`src/rtl/dig_clock_pkg.sv`:
```
// Shared types and constants for the digital-clock alarm/time-set controllers.
// ALARM_SNOOZE_EN adds the SNOOZE state to the FSM enum.
package dig_clock_pkg;

  localparam int HOUR_W = 6;
  localparam int MIN_W  = 7;

  localparam logic [3:0] SEL_NONE   = 4'b0000;
  localparam logic [3:0] SEL_MIN_L  = 4'b0001;
  localparam logic [3:0] SEL_MIN_H  = 4'b0010;
  localparam logic [3:0] SEL_HOUR_L = 4'b0100;
  localparam logic [3:0] SEL_HOUR_H = 4'b1000;

  localparam logic [3:0] UNIT_MAX        = 4'd9;
  localparam logic [2:0] MIN_TENS_MAX    = 3'd5;
  localparam logic [3:0] HOUR_UNIT_MAX_2 = 4'd3;
  localparam logic [1:0] HOUR_TENS_MAX   = 2'd2;

  typedef enum logic [1:0] {
    ST_IDLE   = 2'd0,
    ST_EDIT   = 2'd1,
`ifdef ALARM_SNOOZE_EN
    ST_RING   = 2'd2,
    ST_SNOOZE = 2'd3
`else
    ST_RING   = 2'd2
`endif
  } alarm_fsm_t;

endpackage

```
`src/rtl/alarm_digit_inc.sv`:
```
// Combinational BCD next-value for hour/minute: increments the selected digit
// with per-digit wrap, no carries, and the 2x-hour units clamp.
module alarm_digit_inc
  import dig_clock_pkg::*;
(
  input  logic [HOUR_W-1:0] hour,
  input  logic [MIN_W-1:0]  minute,
  input  logic [3:0]        select_one,
  input  logic              inc,
  output logic [HOUR_W-1:0] hour_nxt,
  output logic [MIN_W-1:0]  minute_nxt
);

  logic [3:0] min_l;
  logic [2:0] min_h;
  logic [3:0] hour_l;
  logic [1:0] hour_h;
  logic [3:0] hour_l_max;
  logic [1:0] hour_h_inc;

  assign min_l  = minute[3:0];
  assign min_h  = minute[6:4];
  assign hour_l = hour[3:0];
  assign hour_h = hour[5:4];

  always_comb begin
    hour_nxt   = hour;
    minute_nxt = minute;
    hour_l_max = (hour_h == HOUR_TENS_MAX) ? HOUR_UNIT_MAX_2 : UNIT_MAX;
    hour_h_inc = (hour_h >= HOUR_TENS_MAX) ? 2'd0 : hour_h + 2'd1;
    if (inc) begin
      case (select_one)
        SEL_MIN_L:  minute_nxt[3:0] = (min_l >= UNIT_MAX) ? 4'd0 : min_l + 4'd1;
        SEL_MIN_H:  minute_nxt[6:4] = (min_h >= MIN_TENS_MAX) ? 3'd0 : min_h + 3'd1;
        SEL_HOUR_L: hour_nxt[3:0]   = (hour_l >= hour_l_max) ? 4'd0 : hour_l + 4'd1;
        SEL_HOUR_H: begin
          hour_nxt[5:4] = hour_h_inc;
          // entering the 20s must not leave an illegal 24..29
          if (hour_h_inc == HOUR_TENS_MAX && hour_l > HOUR_UNIT_MAX_2)
            hour_nxt[3:0] = HOUR_UNIT_MAX_2;
        end
        default: ;
      endcase
    end
  end

endmodule

```
`src/rtl/alarm_set_ctrl.sv`:
```
// Alarm configuration editor, time comparator and ring sequencer.
// Optional ALARM_SNOOZE_EN adds a SNOOZE state entered by key_inc while ringing.
//
// state  | meaning
// IDLE   | alarm armed or off, watching for the match edge
// EDIT   | edit_mode high, keys edit the selected digit
// RING   | buzzer on, counting sec_tick to auto-stop
// SNOOZE | buzzer paused, counting sec_tick to re-ring (ALARM_SNOOZE_EN)
module alarm_set_ctrl
  import dig_clock_pkg::*;
#(
  parameter logic [HOUR_W-1:0] RST_HOUR    = 6'h07,
  parameter logic [MIN_W-1:0]  RST_MINUTE  = 7'h00,
  parameter int                RING_SECS   = 30,
  parameter int                SNOOZE_SECS = 300
) (
  input  logic              CLOCK_50,
  input  logic              rst_n,
  input  logic              edit_mode,
  input  logic              key_next,
  input  logic              key_inc,
  input  logic              key_onoff,
  input  logic              sec_tick,
  input  logic [HOUR_W-1:0] cur_hour,
  input  logic [MIN_W-1:0]  cur_minute,
  output logic              state,
  output logic [3:0]        select_one,
  output logic [HOUR_W-1:0] alarm_hour,
  output logic [MIN_W-1:0]  alarm_minute,
  output logic              ring
);

  // one counter serves both intervals, so size it for the longer one
  localparam int CNT_MAX = (RING_SECS > SNOOZE_SECS) ? RING_SECS : SNOOZE_SECS;
  localparam int CNT_W   = $clog2(CNT_MAX + 1);
  localparam logic [CNT_W-1:0] RING_LAST = CNT_W'(RING_SECS - 1);
`ifdef ALARM_SNOOZE_EN
  localparam logic [CNT_W-1:0] SNZ_LAST  = CNT_W'(SNOOZE_SECS - 1);
`endif

  alarm_fsm_t        fsm_q, fsm_nxt;
  logic              alarm_en_q, alarm_en_nxt;
  logic [3:0]        sel_q, sel_nxt;
  logic [HOUR_W-1:0] hour_q, hour_nxt, inc_hour;
  logic [MIN_W-1:0]  min_q, min_nxt, inc_min;
  logic              ring_q, ring_nxt;
  logic [CNT_W-1:0]  cnt_q, cnt_nxt;
  logic              match_q, match_d, edit_mode_d;
  logic              any_key, trigger, edit_rise, ring_done, counting;

  alarm_digit_inc u_digit_inc (
    .hour       (hour_q),
    .minute     (min_q),
    .select_one (sel_q),
    .inc        (key_inc),
    .hour_nxt   (inc_hour),
    .minute_nxt (inc_min)
  );

  assign any_key   = key_next | key_inc | key_onoff;
  assign trigger   = alarm_en_q & match_q & ~match_d;
  assign edit_rise = edit_mode & ~edit_mode_d;
  assign ring_done = sec_tick && (cnt_q == RING_LAST);

  always_ff @(posedge CLOCK_50 or negedge rst_n) begin
    if (!rst_n) fsm_q <= ST_IDLE;
    else        fsm_q <= fsm_nxt;
  end

  always_comb begin
    fsm_nxt = fsm_q;
    case (fsm_q)
      ST_IDLE: begin
        if (edit_mode)    fsm_nxt = ST_EDIT;
        else if (trigger) fsm_nxt = ST_RING;
      end
      ST_EDIT: begin
        if (!edit_mode) fsm_nxt = ST_IDLE;
      end
      ST_RING: begin
`ifdef ALARM_SNOOZE_EN
        if (key_inc)        fsm_nxt = ST_SNOOZE;
        else
`endif
        if (any_key)        fsm_nxt = ST_IDLE;
        else if (edit_rise) fsm_nxt = ST_EDIT;
        else if (ring_done) fsm_nxt = ST_IDLE;
      end
`ifdef ALARM_SNOOZE_EN
      ST_SNOOZE: begin
        if (key_onoff)      fsm_nxt = ST_IDLE;
        else if (edit_mode) fsm_nxt = ST_EDIT;
        else if (sec_tick && (cnt_q == SNZ_LAST)) fsm_nxt = ST_RING;
      end
`endif
      default: fsm_nxt = ST_IDLE;
    endcase
  end

  always_comb begin
    alarm_en_nxt = alarm_en_q;
    sel_nxt      = SEL_NONE;
    hour_nxt     = hour_q;
    min_nxt      = min_q;
    cnt_nxt      = '0;
    ring_nxt     = (fsm_nxt == ST_RING);
    counting     = (fsm_q == ST_RING);
`ifdef ALARM_SNOOZE_EN
    if (fsm_q == ST_SNOOZE) counting = 1'b1;
    if (fsm_q == ST_SNOOZE && key_onoff) alarm_en_nxt = 1'b0;
`endif
    if (fsm_nxt == ST_EDIT) begin
      if (fsm_q != ST_EDIT) sel_nxt = SEL_MIN_L;
      else if (key_next)    sel_nxt = {sel_q[2:0], sel_q[3]};
      else                  sel_nxt = sel_q;
    end
    if (fsm_q == ST_EDIT && fsm_nxt == ST_EDIT) begin
      hour_nxt = inc_hour;
      min_nxt  = inc_min;
    end
    if ((fsm_q == ST_IDLE || fsm_q == ST_EDIT) && key_onoff)
      alarm_en_nxt = ~alarm_en_q;
    if (fsm_nxt == fsm_q) begin
      if (counting && sec_tick) cnt_nxt = cnt_q + CNT_W'(1);
      else                      cnt_nxt = cnt_q;
    end
  end

  always_ff @(posedge CLOCK_50 or negedge rst_n) begin
    if (!rst_n) begin
      alarm_en_q  <= 1'b0;
      sel_q       <= SEL_NONE;
      hour_q      <= RST_HOUR;
      min_q       <= RST_MINUTE;
      ring_q      <= 1'b0;
      cnt_q       <= '0;
      match_q     <= 1'b0;
      match_d     <= 1'b0;
      edit_mode_d <= 1'b0;
    end else begin
      alarm_en_q  <= alarm_en_nxt;
      sel_q       <= sel_nxt;
      hour_q      <= hour_nxt;
      min_q       <= min_nxt;
      ring_q      <= ring_nxt;
      cnt_q       <= cnt_nxt;
      match_q     <= (cur_hour == hour_q) && (cur_minute == min_q);
      match_d     <= match_q;
      edit_mode_d <= edit_mode;
    end
  end

  assign state        = alarm_en_q;
  assign select_one   = sel_q;
  assign alarm_hour   = hour_q;
  assign alarm_minute = min_q;
  assign ring         = ring_q;

endmodule
```
`config.mk`:
```
export PLATFORM = asap7
export DESIGN_NAME = alarm_set_ctrl
export DESIGN_NICKNAME = d
export VERILOG_FILES = /design/src/rtl/dig_clock_pkg.sv /design/src/rtl/alarm_digit_inc.sv /design/src/rtl/alarm_set_ctrl.sv
export SDC_FILE = /design/constraint.sdc
export NUM_CORES = 1
export LEC_CHECK = 0
export BUFFER_PORTS_ARGS = -buffer_cell BUFx2_ASAP7_75t_R
export CORE_MARGIN = 0.75
export CORE_UTILIZATION = 40
export CORNER = BC
export DETAILED_ROUTE_END_ITERATION = 6
export GPL_TIMING_DRIVEN = 0
export PLACE_DENSITY_LB_ADDON = 0.08
export SYNTH_ARGS = -nofsm -noshare
export SYNTH_HDL_FRONTEND = slang
export SYNTH_SLANG_ARGS = --single-unit
```
`constraint.sdc`:
```
# times in ps, capacitances in fF
create_clock -name CLOCK_50 -period 210 [get_ports CLOCK_50]
set_input_delay 42 -clock CLOCK_50 [delete_from_list [all_inputs] [get_ports CLOCK_50]]
set_output_delay 42 -clock CLOCK_50 [all_outputs]
set_load 1 [all_outputs]
```
[Word level (Yosys, flattened, before mapping)]
Cells that the tools add are included.
Cells by class
  $add $sub $neg: 5
  multipliers: 0
  div/mod/pow operators: 0
  magnitude comparators: 5
  equality and inequality tests: 18
  shift operators: 0
  multiplexer cells: 19
  bitwise operators: 8
  reductions and logical operators: 13
Operators with widths (count)
  $mux W4: 7
  $mux W9: 2
  $mux W2: 7
  $add A9 B1 Y9 const B: 1
  $eq A9 B5 Y1 const B: 1
  $reduce_and A3 Y1: 3
  $add A4 B1 Y4 const B: 2
  $eq A2 B2 Y1 const B: 4
  $pmux W4 S2: 1
  $eq A7 B7 Y1: 1
  $eq A6 B6 Y1: 1
  $logic_and A1 B1 Y1: 6
  $ne A2 B1 Y1 const B: 3
  $pmux W2 S3: 1
  $eq A2 B1 Y1 const B: 2
  $eq A4 B1 Y1 const B: 1
  $eq A4 B2 Y1 const B: 1
  $eq A4 B3 Y1 const B: 1
  $eq A4 B4 Y1 const B: 1
  $ge A4 B4 Y1: 1
  $ge A4 B4 Y1 const B: 1
  $gt A4 B2 Y1 const B: 1
  $reduce_and A4 Y1: 1
  $add A3 B1 Y3 const B: 1
  other kinds (12): 17
Word-level totals
  bits in registers: 33
  latch bits: 0
  RAM bits: 0
  bits in read-only memories: 0
  memories kept: 0

[Depth between registers and ports, before layout]
  word-level depth: 9
  gate-level depth with buffers: 7
  depth with buffers taken out: 5

[By module]
From an unflattened synthesis, not the netlist that was laid out.
Second synthesis, totals
  cell total of the unflattened synthesis: 253
  area total of the unflattened synthesis: 33.009 µm²
Modules (own cells, without submodules)
  alarm_set_ctrl: times used 1, cells each 182, area an instance 26.200 µm²
  alarm_digit_inc: times used 1, cells each 71, area an instance 6.809 µm²

[Least setup slack after synthesis]
OpenSTA, ideal clock, no wires.
  path kind: reg-to-reg
  start: reg fsm_q[0]
  end: reg cnt_q[7]
  setup time: 14.6 ps
  arrival: 195.8 ps
  required time: 195.4 ps
  setup slack: -0.4 ps
  cell stages (with the launch flop): 7
  path buffers: 1
  clock period less this slack: 210.4 ps
  cells stage by stage: DFFASRHQNx1 INVx3 OR5x1 BUFx3 OR4x1 XOR2x2 AND2x2
Between the ends
  longest elaborated chain between the ends: 6
  elaborated cells between the ends (all ways): 14
  those cells by class: 4 x eq/ne; 8 x mux; 2 x reduce/logical
Ends and longest elaborated chain
  from (decl): RTL line alarm_set_ctrl.sv:41  | alarm_fsm_t fsm_q, fsm_nxt;
  from (signal assigned): RTL line alarm_set_ctrl.sv:67  | else fsm_q <= fsm_nxt;
  $mux W2: RTL line alarm_set_ctrl.sv:87  | else if (ring_done) fsm_nxt = ST_IDLE;
  $mux W2: RTL line alarm_set_ctrl.sv:86  | else if (edit_rise) fsm_nxt = ST_EDIT;
  $mux W2: RTL line alarm_set_ctrl.sv:85  | if (any_key) fsm_nxt = ST_IDLE;
  $pmux W2 S3: RTL line alarm_set_ctrl.sv:72  | case (fsm_q)
  $eq A2 B2 Y1: RTL line alarm_set_ctrl.sv:123  | if (fsm_nxt == fsm_q) begin
  $ne A2 B1 Y1 (no line) or $mux W9 (tied branches)
  to (signal assigned): RTL line alarm_set_ctrl.sv:146  | cnt_q <= cnt_nxt;
  to (decl): RTL line alarm_set_ctrl.sv:47  | logic [CNT_W-1:0] cnt_q, cnt_nxt;
Parallel ways exist; a longest one is shown, timed or not.
A chain may end at the register's enable or synchronous reset.

[Worst setup path in the final report]
Same ends and word-level chain as after synthesis.

==> impl_metrics.env <==
export IMPL_drive_gt1_share_pct=38.7
export IMPL_finalWorstSetupSlack_ps=4.19
export IMPL_async_reset_ff_share_pct=100
export IMPL_numPortBuffers=37
export IMPL_die_w_um=9.98
export IMPL_maxClockFrequency_mhz=4860
export IMPL_core_area_um2=70.5
export IMPL_cts_repair_resized=0
export IMPL_grt_overflow=0
export IMPL_crit_arrival_ps=229
export IMPL_skew_ps=3.34
export IMPL_combPwrFrac_pct=32.0
export IMPL_power_leakage_nw=18.7
export IMPL_yosys_warnings=1
export IMPL_maxCapViolCount=0
export IMPL_synth_distinct_cells=34
export IMPL_post_route_util_pct=50.1
export IMPL_grt_pass1_wl_um=902
export IMPL_wire_per_inst_um=1.64
export IMPL_end_kind="register"
export IMPL_cts_sinks=32
export IMPL_synth_avg_cell_area_um2=0.142
export IMPL_numCtsBuffers=5
export IMPL_synth_area_um2=28.7
export IMPL_synthesis_instances=203
export IMPL_pin_count=39
export IMPL_switchingPower_w=0.000182
export IMPL_slew_headroom_pct=65.1
export IMPL_setup_viol=0
export IMPL_drtIter0Drc=42
export IMPL_layout_min_cycle_time_ps=206
export IMPL_p_per_area_mw_per_mm2=15100
export IMPL_fp_dieH_um=9.98
export IMPL_path_cells="INVx3 -> OR5x1 -> BUFx3 -> OR4x1 -> XOR2x2 -> AND2x2"
export IMPL_clockBufferDepth=2
export IMPL_vias_per_cell=6.46
export IMPL_fin_crit_sh_pct=98.0
export IMPL_intPower_w=0.000354
export IMPL_start_kind="register"
export IMPL_hold_class="input port to register"
export IMPL_max_stage_delay_ps=51
export IMPL_crit_type="register to register"
export IMPL_nets=299
export IMPL_area_delta_synth_final_pct=23.0
export IMPL_peakVddDrop_v=0.00328
export IMPL_seq_area_frac_synth_pct=42.2
export IMPL_die_area_um2=99.5
export IMPL_fillCellCount=414
export IMPL_path_clk_slew_ps=22
export IMPL_worstSkewPairLatency_ps=37
export IMPL_drcViolationCount=0
export IMPL_grt_max_degree=33
export IMPL_ant_nets=0
export IMPL_tightest_slew_ps=112
export IMPL_path_max_fanout=7
export IMPL_first_global_vias=2026
export IMPL_vias=2203
export IMPL_cp_data_required_time_ps=233
export IMPL_cp_slowest_cell="DFFASRHQNx1"
export IMPL_r2r_setup_slack_ps=4
export IMPL_hold_buffers=0
export IMPL_track_usage_pct=7.10
export IMPL_power_frac_clock_pct=26.8
export IMPL_wl_um=559
export IMPL_place_congestion=0.559
export IMPL_outcome="finished clean"
export IMPL_clk_root_buffer_cell="BUFx2"
export IMPL_rsz0062_at_grt="false"
export IMPL_ys_ff_latch=32
export IMPL_hpwl_um=425
export IMPL_diodes=0
export IMPL_place_ws_ps=-10.4
export IMPL_drtPass1Iterations=2
export IMPL_finalHoldViolCount=0
export IMPL_sequentialPowerShare_pct=41.1
export IMPL_synth_ff_type="DFFASRHQNx1"
export IMPL_ctsHtreeMaxLevel=2
export IMPL_cts_tree="built"
export IMPL_start_util_pct=40.8
export IMPL_power_share_switching_pct=33.9
export IMPL_row_count=31
export IMPL_drv_slew=0
-- power by group through the flow --
| stage | Clock (W) | Combinational, W | Sequential, W |
|---|---|---|---|
| floorplan | 0 | 0.000127 | 0.000219 |
| global placement | 0 | 0.000170 | 0.000225 |
| detailed placement | 0 | 0.000170 | 0.000226 |
| CTS | 0.000147 | 0.000172 | 0.000220 |
| global route | 0.000153 | 0.000181 | 0.000222 |
| finish | 0.000144 | 0.000171 | 0.000220 |
-- timing repair --
item,CTS,global route
endpoints found under the setup margin,3,1
setup buffers,1,0
pin swaps,0,1
-- final timing paths --
| path | startpoint | depth (start not counted) | to |
|---|---|---|---|
| worst max-delay path | fsm_q[0] | 6 | cnt_q[7] |
| worst min-delay path | edit_mode | 1 | edit_mode_d |
| worst max register to register | fsm_q[0] | 6 | cnt_q[7] |
| worst min register to register | match_q | 1 | match_d |
| max in group asynchronous | rst_n | 1 | alarm_hour[1] |
| min in group asynchronous | rst_n | 1 | alarm_minute[1] |
-- cells by family (layout without fill, tap and decap cells) --
| family | Yosys count | count (layout) | share of synthesized area, % |
|---|---|---|---|
| compound gates | 46 | 46 | 18.1 |
| xor+xnor | 15 | 15 | 8.37 |
| buf+inv | 35 | 80 | 6.70 |
| flops | 32 | 32 | 42.2 |
| other cells | 1 | 32 | 0.152 |
| simple gates | 74 | 74 | 24.5 |
-- metrics by stage --
step                total power [W]  cell area (um2)  hold WS, ps  instances  TNS, ps
global route               0.000556             35.4         5.47        341        0
floorplan                  0.000346             30.1         16.2        234        0
detailed placement         0.000397             34.6         35.6        333    -10.4
global placement           0.000395             34.6         35.2        333    -10.2
CTS                        0.000540             35.4         7.46        341        0
finish                     0.000535             35.4         7.94        341        0
-- final cells by class --
class	count	area (um2)	area share [%]
flip-flops and latches	32	12.1	34.3
tie cells	32	1.40	3.96
clock buffers	7	0.671	1.90
inverters	30	1.40	3.96
well taps	62	1.81	5.11
plain buffers	5	0.525	1.48
repair buffers	38	2.78	7.88
multi-input cells	135	14.6	41.4
-- synth_stat cells, types with 2 or more instances --
cell type / number / area, um2
AND2x2: 12 / 1.05
AND3x1: 13 / 1.14
AND4x1: 5 / 0.510
AND5x1: 3 / 0.350
AO21x1: 9 / 0.787
AO22x1: 2 / 0.262
AO32x1: 3 / 0.350
AOI21x1: 3 / 0.350
BUFx2: 2 / 0.146
BUFx6f: 2 / 0.292
DFFASRHQNx1: 32 / 12.1
INVx1: 25 / 1.09
INVx2: 4 / 0.233
NAND2x1: 13 / 1.14
NAND3x1: 2 / 0.321
NOR2x1: 5 / 0.437
OA211x2: 11 / 1.28
OA21x2: 9 / 0.919
OA22x2: 2 / 0.292
OAI21x1: 3 / 0.350
OR2x2: 2 / 0.175
OR3x1: 10 / 0.875
OR4x1: 3 / 0.306
OR5x1: 5 / 0.583
XNOR2x2: 2 / 0.321
XOR2x2: 13 / 2.08
-- routing by layer --
layer | global-route usage (%) | up-vias | routed length (um)
M2 | 17.9 | 1236 | 244
M5 | 2.10 | 0 | 19
M7 | 0 | - | 0
M6 | 0 | 0 | 0
M1 | - | 830 | -
M4 | 2.39 | 26 | 39
M3 | 12.7 | 111 | 256
-- registers in the layout, indices dropped and copies added (netlist names) --
register      cells
alarm_hour        6
alarm_minute      7
cnt_q             9
edit_mode_d       1
fsm_q             2
match_d           1
match_q           1
select_one        4
state             1
-- cell usage in the layout, fill, tap and decap left out, types with 9 or more instances in the layout --
cell type,netlist,routed
AND2x2,12,12
AO21x1,9,9
OA21x2,9,9
TIEHIx1,1,32
NAND2x1,13,13
AND3x1,13,13
XOR2x2,13,13
OA211x2,11,11
OR3x1,10,10
DFFASRHQNx1,32,32
BUFx2,2,45
INVx1,25,25
-- critical path, delay by kind of cell, from the launching register on --
family,cells,cell delay [ps]
xor gates and xnor gates,1,28
buffers and inverters,2,31
DFF,1,51
and+or+nand+nor,3,80
No activity file was read; power rests on OpenSTA's default activity.
